==> src/rtl/paws_clk_pkg.sv <==
// Shared clocking/reset definitions: sequencer states, system clock constants, SDRAM power-up wait.
// Latency: n/a (types and constants only).
// Backpressure: n/a.
package paws_clk_pkg;

   typedef enum logic [2:0] {
      ST_WAIT_LOCK  = 3'd0,
      ST_STABLE     = 3'd1,
      ST_SDRAM_WAIT = 3'd2,
      ST_IO_GAP     = 3'd3,
      ST_RUN        = 3'd4
   } state_t;

   localparam int SYS_CLK_HZ        = 50_000_000;
   localparam int SDRAM_POWERUP_US  = 200;
   // 200 us at 50 MHz = 10000 cycles
   localparam int SDRAM_WAIT_CYCLES = (SYS_CLK_HZ / 1_000_000) * SDRAM_POWERUP_US;

   // Width of a down-counter that can hold the largest of three cycle counts, plus one bit.
   function automatic int cnt_width(input int a, input int b, input int c);
      int m;
      m = a;
      if (b > m) m = b;
      if (c > m) m = c;
      return $clog2(m) + 1;
   endfunction

endpackage

==> src/rtl/paws_sync_bit.sv <==
// N-flop single-bit synchroniser with synchronous active-high clear.
// Latency: STAGES cycles from d to q.
// Backpressure: none; free-running.
module paws_sync_bit #(
   parameter int STAGES = 2
) (
   input  logic clock,
   input  logic clear,
   input  logic d,
   output logic q
);

   logic [STAGES-1:0] sync;

   // shift the asynchronous input through the flop chain; clear empties it
   always_ff @(posedge clock) begin
      if (clear) begin
         sync <= '0;
      end else begin
         sync <= {sync[STAGES-2:0], d};
      end
   end

   assign q = sync[STAGES-1];

endmodule

==> src/rtl/paws_reset_sequencer.sv <==
// Ordered reset release (sdram, io, system) after a stable PLL lock; counts lock losses.
// Latency: rst_sdram falls SYNC_STAGES+1+LOCK_STABLE_CYCLES cycles after a raw lock rise; all outputs registered.
// Backpressure: none; sw_reset is a one-cycle pulse acted on only in IO_GAP or RUN.
module paws_reset_sequencer
   import paws_clk_pkg::*;
#(
   parameter int SYNC_STAGES        = 2,
   parameter int LOCK_STABLE_CYCLES = 1024,
   parameter int SDRAM_WAIT_CYCLES  = paws_clk_pkg::SDRAM_WAIT_CYCLES,
   parameter int STAGE_GAP_CYCLES   = 16,
   parameter int LOSS_CNT_W         = 8
) (
   input  logic                  clock,
   input  logic                  reset,
   input  logic                  pll_locked,
   input  logic                  sw_reset,
   output logic                  rst_sdram,
   output logic                  rst_io,
   output logic                  rst_system,
   output logic                  ready,
   output logic [LOSS_CNT_W-1:0] lock_loss_count
);

   localparam int CNT_W = cnt_width(LOCK_STABLE_CYCLES, SDRAM_WAIT_CYCLES, STAGE_GAP_CYCLES);
   localparam logic [CNT_W-1:0] LOAD_STABLE = CNT_W'(LOCK_STABLE_CYCLES - 1);
   localparam logic [CNT_W-1:0] LOAD_SDRAM  = CNT_W'(SDRAM_WAIT_CYCLES - 1);
   localparam logic [CNT_W-1:0] LOAD_GAP    = CNT_W'(STAGE_GAP_CYCLES - 1);

   logic             lk;
   state_t           state, state_nxt;
   logic [CNT_W-1:0] cnt, cnt_nxt;
   logic             io_pulse;
   logic             loss_evt;
   logic             rst_sdram_nxt, rst_io_nxt, rst_system_nxt, ready_nxt;

   paws_sync_bit #(
      .STAGES (SYNC_STAGES)
   ) u_lock_sync (
      .clock (clock),
      .clear (reset),
      .d     (pll_locked),
      .q     (lk)
   );

   // next-state, shared counter and next-output decode
   always_comb begin
      state_nxt = state;
      cnt_nxt   = cnt;
      io_pulse  = 1'b0;
      loss_evt  = 1'b0;

      if (!lk && (state == ST_SDRAM_WAIT || state == ST_IO_GAP || state == ST_RUN)) begin
         // lock loss after release wins over sw_reset
         state_nxt = ST_WAIT_LOCK;
         loss_evt  = 1'b1;
      end else if (sw_reset && (state == ST_IO_GAP || state == ST_RUN)) begin
         state_nxt = ST_IO_GAP;
         cnt_nxt   = LOAD_GAP;
         io_pulse  = 1'b1;
      end else begin
         case (state)
            ST_WAIT_LOCK: begin
               if (lk) begin
                  state_nxt = ST_STABLE;
                  cnt_nxt   = LOAD_STABLE;
               end
            end
            ST_STABLE: begin
               if (!lk) begin
                  state_nxt = ST_WAIT_LOCK;
               end else if (cnt == '0) begin
                  state_nxt = ST_SDRAM_WAIT;
                  cnt_nxt   = LOAD_SDRAM;
               end else begin
                  cnt_nxt = cnt - 1'b1;
               end
            end
            ST_SDRAM_WAIT: begin
               if (cnt == '0) begin
                  state_nxt = ST_IO_GAP;
                  cnt_nxt   = LOAD_GAP;
               end else begin
                  cnt_nxt = cnt - 1'b1;
               end
            end
            ST_IO_GAP: begin
               // rst_io high here marks the sw_reset pulse cycle: the gap count
               // starts after it, so the system is held one extra cycle
               if (!rst_io) begin
                  if (cnt == '0) begin
                     state_nxt = ST_RUN;
                  end else begin
                     cnt_nxt = cnt - 1'b1;
                  end
               end
            end
            ST_RUN: begin
               state_nxt = ST_RUN;
            end
            default: begin
               state_nxt = ST_WAIT_LOCK;
            end
         endcase
      end

      rst_sdram_nxt  = (state_nxt == ST_WAIT_LOCK) || (state_nxt == ST_STABLE);
      rst_io_nxt     = rst_sdram_nxt || (state_nxt == ST_SDRAM_WAIT) || io_pulse;
      rst_system_nxt = (state_nxt != ST_RUN);
      ready_nxt      = (state_nxt == ST_RUN);
   end

   // state, counter, registered outputs and saturating lock-loss count
   always_ff @(posedge clock) begin
      if (reset) begin
         state           <= ST_WAIT_LOCK;
         cnt             <= '0;
         rst_sdram       <= 1'b1;
         rst_io          <= 1'b1;
         rst_system      <= 1'b1;
         ready           <= 1'b0;
         lock_loss_count <= '0;
      end else begin
         state      <= state_nxt;
         cnt        <= cnt_nxt;
         rst_sdram  <= rst_sdram_nxt;
         rst_io     <= rst_io_nxt;
         rst_system <= rst_system_nxt;
         ready      <= ready_nxt;
         if (loss_evt && (lock_loss_count != '1)) begin
            lock_loss_count <= lock_loss_count + LOSS_CNT_W'(1);
         end
      end
   end

endmodule
==> config.mk <==
export PLATFORM = asap7
export DESIGN_NAME = paws_reset_sequencer
export DESIGN_NICKNAME = d
export VERILOG_FILES = /design/src/rtl/paws_clk_pkg.sv /design/src/rtl/paws_sync_bit.sv /design/src/rtl/paws_reset_sequencer.sv
export SDC_FILE = /design/constraint.sdc
export NUM_CORES = 1
export LEC_CHECK = 0
export BUFFER_PORTS_ARGS = -buffer_cell BUFx2_ASAP7_75t_R
export CAP_MARGIN = 0
export CORE_MARGIN = 0.75
export CORE_UTILIZATION = 26
export CORNER = BC
export CTS_BUF_LIST = BUFx16f_ASAP7_75t_R
export DETAILED_ROUTE_END_ITERATION = 8
export PLACE_DENSITY = 0.42
export SLEW_MARGIN = 40
export SYNTH_ARGS = -nofsm -noshare
export SYNTH_HDL_FRONTEND = slang
export SYNTH_SLANG_ARGS = --single-unit
==> constraint.sdc <==
# times in ps, capacitances in fF
create_clock -name clock -period 280 [get_ports clock]
set_clock_uncertainty 15 [all_clocks]
set_input_delay 0 -clock clock [delete_from_list [all_inputs] [get_ports clock]]
set_output_delay 0 -clock clock [all_outputs]
set_load 1 [all_outputs]
Yosys cells after proc, flatten, opt, wreduce, memory -nomap -nowiden
Cells that the tools add are included.

word-level totals
  flip-flop bits (word level) = 32
  output and inout bits = 12
  word-level logic and storage cells = 59
  input port bits = 4

operators by class
  bitwise operators = 1
  muxes and demuxes = 20
  eq/ne operators = 13
  add/subtract/negate cells = 2
  reductions and logical operators = 15

operators with widths
  operator               count
  $mux 15                7
  $pmux 15 s4            1
  $mux 3                 8
  $logic_not 15->1       1
  $pmux 3 s5             1
  $sub 15x1->15 const B  1
  $eq 3x2->1 const B     3
  $ne 3x2->1 const B     3
  $add 8x1->8 const B    1
  $ne 8x8->1 const B     1
  $eq 3x1->1 const B     2
  $eq 3x3->1 const B     2
  $logic_not 3->1        2
  $logic_or 1x1->1       6
  $ne 3x3->1 const B     2
  $reduce_and 6->1       1
  $reduce_bool 5->1      1
  $logic_and 1x1->1      3
  $mux 1                 3
  $logic_not 1->1        1
  $not 1->1              1

Depth between registers and ports, before layout
Gate-level depths: netlist of run 1.

  word-level depth = 10
  mapped depth = 8
  gate-level depth less buffers = 5

Hierarchy
Synthesis of run 1 repeated with hierarchy kept, for this count alone.

second synthesis, totals
  cells, all modules = 213
  area, all modules = 27.235 µm²

by module, submodules not included
  module                sequential area each (µm²)  cells an instance  times used  area each (µm²)
  paws_reset_sequencer  8.456                       207                1           26.317
  paws_sync_bit         0.583                       6                  1           0.919

Worst setup path after synthesis of run 1
OpenSTA, ideal clock, no wires.

  path type = register to register
  start point = register cnt[1]
  end point = register rst_io
  period minus slack after synthesis = 229.5 ps
  stages on the path, launching flop included = 8
  arrival time = 205.4 ps
  path slack = 50.5 ps
  setup time = 9.1 ps
  buffers on the path = 2
  required time = 255.9 ps
  cells stage by stage = DFFHQNx1 -> AND5x2 -> AND4x2 -> BUFx6f -> AOI21x1 -> OR4x1 -> BUFx6f -> AO221x2

on the way
  longest elaborated chain between the ends = 10
  elaborated cells between the ends (all ways) = 15
  those cells by class = eq/ne: 2; mux: 8; reduce/logical: 5

ends and longest elaborated chain
  element                                        RTL line                                                                            RTL
  start, declared                                paws_reset_sequencer.sv:31                                                          logic [CNT_W-1:0] cnt, cnt_nxt;
  start signal, assigned                         paws_reset_sequencer.sv:124                                                         cnt <= cnt_nxt;
  $logic_not 15->1 (*)                           paws_reset_sequencer.sv:71, paws_reset_sequencer.sv:79, paws_reset_sequencer.sv:90
  $mux 3 (on tied branches)                      paws_reset_sequencer.sv:90, paws_reset_sequencer.sv:71
  $mux 3 (on tied branches)                      paws_reset_sequencer.sv:89, paws_reset_sequencer.sv:69
  $pmux 3 s5 (*)                                 paws_reset_sequencer.sv:61                                                          case (state)
  $mux 3 (*)                                     paws_reset_sequencer.sv:56                                                          end else if (sw_reset && (state == ST_IO_GAP || state == ST_RUN)) begin
  $mux 3 (*)                                     paws_reset_sequencer.sv:52                                                          if (!lk && (state == ST_SDRAM_WAIT || state == ST_IO_GAP || state == ST_RUN)) begin
  $eq 3x1->1 or $logic_not 3->1 (tied branches)  paws_reset_sequencer.sv:106                                                         rst_sdram_nxt = (state_nxt == ST_WAIT_LOCK) || (state_nxt == ST_STABLE);
  $logic_or 1x1->1                               paws_reset_sequencer.sv:106
  $logic_or 1x1->1 (*) (2 in series)             paws_reset_sequencer.sv:107                                                         rst_io_nxt = rst_sdram_nxt || (state_nxt == ST_SDRAM_WAIT) || io_pulse;
  end signal, assigned                           paws_reset_sequencer.sv:126                                                         rst_io <= rst_io_nxt;
  end, declared                                  paws_reset_sequencer.sv:18                                                          output logic rst_io,

Every way passes the cells marked *; elsewhere a longest branch is shown, timed or not.
A chain may end at the register's enable or synchronous reset.

Final worst setup path of run 1
  start point = register cnt[1]
  end point = register cnt[12]

on the way
  longest elaborated chain between the ends = 5
  elaborated cells between the ends (all ways) = 11
  those cells by class = add/sub: 1; eq/ne: 1; mux: 7; reduce/logical: 2

ends and longest elaborated chain
  element                                            RTL line
  $sub 15x1->15 or $logic_not 15->1 (tied branches)  n/a
  $mux 15 (on tied branches)                         paws_reset_sequencer.sv:90, paws_reset_sequencer.sv:71
  $mux 15 (on tied branches)                         paws_reset_sequencer.sv:89, paws_reset_sequencer.sv:69
  $pmux 15 s4                                        paws_reset_sequencer.sv:61
  $mux 15                                            paws_reset_sequencer.sv:56

Parallel ways exist; a longest one is shown, timed or not. The select of a mux whose other input is x is not followed.

==> impl_metrics.py, run 1 <==
metrics = {
    "power": {
        "p_per_area_nw_per_um2": 14600,
        "intPower_uw": 380,
        "swShare": 0.254,
        "p_clk_frac": 0.487,
        "p_leak_nw": 21.7,
        "p_total_uw": 509,
        "power_frac_seq": 0.353,
        "comb_power_share": 0.161,
        "switching_power_uw": 130,
        "ir_drop_v": 0.00348,
    },
    "floorplan": {
        "num_io_pins": 16,
        "dieWidth_um": 12.2,
        "num_rows": 39,
        "initial_core_util": 0.266,
        "die_y_um": 12.2,
        "core-area_um2": 113,
        "design.die.area_um2": 150,
    },
    "worst_setup_path": {
        "cpLargestDelayFamily": "simple AND/OR/NAND/NOR gates",
        "cp.arrival_ps": 247,
        "startpoint_type": "flip-flop",
        "end_kind": "flip-flop",
        "cp_max_fo": 11,
        "crit_chain": "AND5x2 > AND4x2 > OA21x2 > AO211x2 > AO32x1",
        "cp.required_ps": 286,
        "path_buf_inv": 0,
        "reg2reg_setup_slack_ps": 38,
        "crit_path_top_delay_cell": "DFFHQNx1",
        "slowest_delay_ps": 53,
        "timing.rr.end": "cnt[12]$_SDFFE_PP0P_",
        "r2r-start": "cnt[1]$_SDFFE_PP0P_",
        "crit_type": "reg -> reg",
        "r2r_cells": 5,
    },
    "global_route": {
        "grt_pass1_vias": 2020,
        "overflow": 0,
        "grt_max_degree": 16,
        "grt_use_total": 0.0520,
        "grt_pass1_wl_um": 998,
    },
    "sta": {
        "finalSetupTns_ps": 0,
        "period_needed_ps": 242,
        "whs_ps": 3.87,
        "slew_headroom": 0.780,
        "period_share": 0.863,
        "hold_viol_final": 0,
        "drv_slew": 0,
        "fin_ws_ps": 38.5,
        "fmax_mhz": 4140,
        "worst_pin_slew_ps": 70.4,
        "setup_viol": 0,
        "rsz0062_at_grt": "no",
    },
    "placed_design": {
        "placed_cells": 315,
        "routabilityCongestion": 0.535,
        "post_dp_cell_area_um2": 32.5,
        "dp_slack_ps": 36.0,
        "dpl.hpwl_um": 455,
        "numPortBuffers": 15,
    },
    "cts": {
        "path_clk_slew_ps": 9,
        "cts-root-buf": "BUFx16f",
        "clock_sinks": 31,
        "cts_setup_buffers": 0,
        "cts_max_path_buffers": 2,
        "htreeDepth": 2,
        "cts_tree": "done",
        "cts.repair.resized": 0,
        "clk_latency_ps": 32,
        "numCtsBuffers": 5,
    },
    "synthesis": {
        "synthFlopType": "DFFHQNx1",
        "synth_top_area_cell": "DFFHQNx1",
        "netlist.area_leader.share": 0.301,
        "synth-seq-cells": 31,
        "synth.area.top_cells": "DFFHQNx1 (30%), AO211x2 (5.4%), INVx1 (4.4%)",
        "syn_area_um2": 30.0,
        "yosys_warnings": 1,
        "synth_cells": 230,
        "ys_async_sr_fraction": 0,
        "synth.net_count": 234,
        "synth_cell_types": 38,
        "postSynthAreaPerCell_um2": 0.130,
        "yosysSeqAreaShare": 0.301,
    },
    "detailed_routing": {
        "drt-total-wl_um": 621,
        "drt-vias-per-instance": 6.51,
        "drc_errors": 0,
        "drtIter0Drc": 44,
        "final_antenna_net_count": 0,
        "wl_per_cell_um": 1.88,
        "num_vias": 2149,
        "first_pass_iters": 2,
    },
    "layout": {
        "fin_cells": 330,
        "fin_util": 0.309,
        "final_cell_area_um2": 34.8,
        "diodes": 0,
        "syn_to_final_growth_pct": 16.0,
        "drive_gt1_frac": 0.349,
        "nNetsFinal": 255,
    },
    "hold_path": {
        "min_from": "pll_locked",
        "hold_path_end": "u_lock_sync.sync[0]$_SDFF_PP0_",
        "holdPathStages": 5,
        "hp-class": "in -> reg",
    },
    "run": {
        "maxCapViolations": 0,
    },
    "outcome": {
        "outcome": "completed",
    },
}
## layout make-up
type / instances / area (um2)
clock buffer: 5 / 1.60
timing repair buffer: 28 / 2.13
sequential: 31 / 9.04
clock inverter: 3 / 0.190
multi-input combinational: 155 / 18.3
inverter: 30 / 1.31
tap: 78 / 2.27
fill: 521 / 77.8
## power by group through the flow
stage	Sequential, mW	Combinational, mW	Clock [mW]
floorplan	0.182	0.0771	0
global placement	0.183	0.0803	0
detailed placement	0.183	0.0796	0
CTS	0.180	0.0821	0.251
global route	0.180	0.0856	0.256
finish	0.180	0.0818	0.248
## worst max-delay path by stage
stage / startpoint / end / slack (ps) / depth (start not counted)
after global placement: cnt[1]$_SDFFE_PP0P_ / cnt[11]$_SDFFE_PP0P_ / 39 / 5
after floorplan: cnt[1]$_SDFFE_PP0P_ / rst_io$_SDFF_PP1_ / 51 / 7
after CTS: cnt[1]$_SDFFE_PP0P_ / cnt[12]$_SDFFE_PP0P_ / 39 / 5
after global routing: cnt[1]$_SDFFE_PP0P_ / cnt[12]$_SDFFE_PP0P_ / 31 / 5
after detailed placement: cnt[1]$_SDFFE_PP0P_ / cnt[11]$_SDFFE_PP0P_ / 36 / 5
final: cnt[1]$_SDFFE_PP0P_ / cnt[12]$_SDFFE_PP0P_ / 38 / 5
## tightest hold or removal path: cells and delay by family
family / cells / cell delay, ps
buffers and inverters: 4 / 47
and+or+nand+nor: 1 / 13
## layout by cell type (no fill, tap or decap), drive strengths merged, types with 3 or more instances in the layout
| master | netlist | layout |
|---|---|---|
| AND2 | 11 | 11 |
| AND3 | 14 | 14 |
| AND4 | 12 | 12 |
| AND5 | 6 | 6 |
| AO21 | 9 | 9 |
| AO211 | 7 | 7 |
| AO32 | 6 | 6 |
| AOI21 | 5 | 5 |
| AOI211 | 5 | 5 |
| AOI221 | 3 | 3 |
| BUF | 14 | 33 |
| DFFHQN | 31 | 31 |
| INV | 30 | 33 |
| NAND2 | 13 | 13 |
| NOR2 | 14 | 14 |
| OA21 | 10 | 10 |
| OA211 | 5 | 5 |
| OAI21 | 6 | 6 |
| OR3 | 5 | 5 |
| OR4 | 4 | 4 |
| OR5 | 3 | 3 |
| XNOR2 | 6 | 6 |
## Yosys cell counts (5+ instances only)
cell	instances
AO32x1	6
NAND2x1	13
BUFx2	8
NOR2x1	14
AOI211x1	5
AO21x1	9
INVx1	30
OAI21x1	6
XNOR2x2	6
OA211x2	5
DFFHQNx1	31
OA21x2	10
AND3x1	14
AND4x1	9
AOI21x1	5
AO211x2	7
AND2x2	11
## timing repair
action,in CTS,in global routing
hold buffers,7,0
endpoints found under the hold margin,15,0
setup endpoints to repair,0,0
## state kept, by name, indices dropped and copies added, names as in the netlist
| name | flops |
|---|---|
| cnt | 15 |
| lock_loss_count | 8 |
| ready | 1 |
| rst_io | 1 |
| rst_sdram | 1 |
| rst_system | 1 |
| state | 2 |
| u_lock_sync.sync | 2 |
## per-layer routing
layer  track usage  vias up  routed length, um
M1               -      870                  -
M2           0.131     1189                297
M3          0.0939       73                286
M4          0.0112       17                 20
M5          0.0180        0                 16
M6               0        0                  0
M7               0        -                  0
## cells by family (layout without fill, tap and decap cells)
logic type	count (synthesis)	count (layout)	synth area share
and+or+nand+nor	87	87	0.291
AOI/OAI and AO/OA	61	61	0.280
xor gates and xnor gates	7	7	0.0374
buffers and inverters	44	66	0.0899
DFF	31	31	0.301
Power figures use the tool's default switching activity.
==> inputs of run 2 (changes only) <==
- PLACE_DENSITY: 0.42 -> 0.47
==> run 2 against run 1 <==
Compared with the run above: die area unchanged; largest power group unchanged; hold slack worse by 1.6 ps; core utilization fell by 0.13 points; via count shrank 0.37%; sequential cell count is the same; clock power shrank 3%; global-route usage shrank 0.061 points.
==> impl_metrics.py, run 2 (synthesis gave the netlist of run 1 again) <==
metrics = {
    "sta": {
        "drv_slew": 0,
        "worst_pin_slew_ps": 113,
        "whs_ps": 2.26,
        "period_needed_ps": 241,
        "fmax_mhz": 4150,
        "rsz0062_at_grt": "no",
        "hold_viol_final": 0,
        "finalSetupTns_ps": 0,
        "period_share": 0.860,
        "setup_viol": 0,
        "fin_ws_ps": 39.1,
        "slew_headroom": 0.647,
    },
    "power": {
        "p_total_uw": 502,
        "ir_drop_v": 0.00422,
        "p_per_area_nw_per_um2": 14500,
        "p_leak_nw": 21.6,
    },
    "detailed_routing": {
        "final_antenna_net_count": 0,
        "first_pass_iters": 2,
        "m3_length_um": 288,
        "routed.top_layer": "M5",
        "dr_wl_m4_um": 36,
        "drt-vias-per-instance": 6.51,
        "drc_errors": 0,
        "wl_per_cell_um": 1.86,
        "num_vias": 2141,
        "drtIter0Drc": 50,
        "drt-total-wl_um": 612,
        "wl_m2_um": 271,
    },
    "placed_design": {
        "dp_slack_ps": 39.3,
        "numPortBuffers": 15,
        "routabilityCongestion": 0.527,
        "dpl.hpwl_um": 437,
        "post_dp_cell_area_um2": 32.3,
        "placed_cells": 313,
    },
    "cts": {
        "clk_latency_ps": 31,
        "cts_max_path_buffers": 2,
        "cts-root-buf": "BUFx16f",
        "cts_tree": "done",
        "cts_setup_buffers": 0,
        "htreeDepth": 2,
        "path_clk_slew_ps": 7,
        "numCtsBuffers": 5,
        "clock_sinks": 31,
    },
    "layout": {
        "nNetsFinal": 254,
        "largest_register_ffs": 15,
        "nFillCells": 502,
        "final_common_cell": "INVx1",
        "regMostFlops": "cnt",
        "fin_cells": 329,
        "largestRegisters": "cnt x15, lock_loss_count x8",
        "fin_util": 0.308,
        "diodes": 0,
        "final_cell_area_um2": 34.7,
        "syn_to_final_growth_pct": 15.6,
        "drive_gt1_frac": 0.339,
        "final_cell_mix": "INVx1 (32), DFFHQNx1 (31), BUFx2 (23)",
    },
    "global_route": {
        "grt_use_total": 0.0514,
        "grt_pass1_wl_um": 988,
        "overflow": 0,
        "grt_pass1_vias": 2017,
        "grt_max_degree": 22,
    },
    "worst_setup_path": {
        "startpoint_type": "flip-flop",
        "crit_type": "reg -> reg",
        "cp_max_fo": 11,
        "cp.required_ps": 285,
        "cp.arrival_ps": 246,
        "end_kind": "flip-flop",
    },
    "floorplan": {
        "design.die.area_um2": 150,
        "initial_core_util": 0.266,
        "die_y_um": 12.2,
        "num_io_pins": 16,
        "num_rows": 39,
        "core-area_um2": 113,
        "dieWidth_um": 12.2,
    },
    "outcome": {
        "outcome": "completed",
    },
    "hold_path": {
        "hp-class": "in -> reg",
    },
    "run": {
        "maxCapViolations": 0,
    },
}
## run 2: changes by cell type in the layout (fill, tap and decap cells not counted), sizes merged
cell  delta
BUF      -1
## run 2: worst max-delay path: stages (launching register included)
cell	delay [ps]
DFFHQNx1	53
AND5x2	38
AND4x2	46
OA21x2	34
AO211x2	23
AO32x1	18
## run 2: area by class of cell
type	instances	area [um2]	area share
flip-flops and latches	31	9.04	0.261
repair buffers	27	2.03	0.0585
well taps	78	2.27	0.0656
clock buffers	5	1.60	0.0463
multi-input cells	155	18.3	0.527
inverters	30	1.31	0.0379
clock inverters	3	0.146	0.00421
## run 2: timing repair
item                      CTS  global route
hold endpoints to repair   16             0
resized for setup           0             0
hold buffers                8             0
## run 2: worst paths after layout
path / start / end / slack (ps) / cells past startpoint
max: cnt[1]$_SDFFE_PP0P_ / cnt[10]$_SDFFE_PP0P_ / 39 / 5
max reg2reg: cnt[1]$_SDFFE_PP0P_ / cnt[10]$_SDFFE_PP0P_ / 39 / 5
min: reset / cnt[2]$_SDFFE_PP0P_ / 2 / 4
min reg2reg: u_lock_sync.sync[0]$_SDFF_PP0_ / u_lock_sync.sync[1]$_SDFF_PP0_ / 16 / 1
## run 2: report_power, final
part	leakage [nW]	switching, mW	total (mW)	internal, mW
clock	1.70	0.0763	0.241	0.165
combinational	15.0	0.0415	0.0811	0.0396
sequential	4.96	0.00597	0.179	0.173
total	21.6	0.124	0.502	0.378
## run 2: metal layers
metal | vias to the layer above | track usage
M1 | 868 | -
M2 | 1162 | 0.123
M3 | 95 | 0.0988
M4 | 16 | 0.0104
M5 | 0 | 0.0180
M6 | 0 | 0
M7 | - | 0
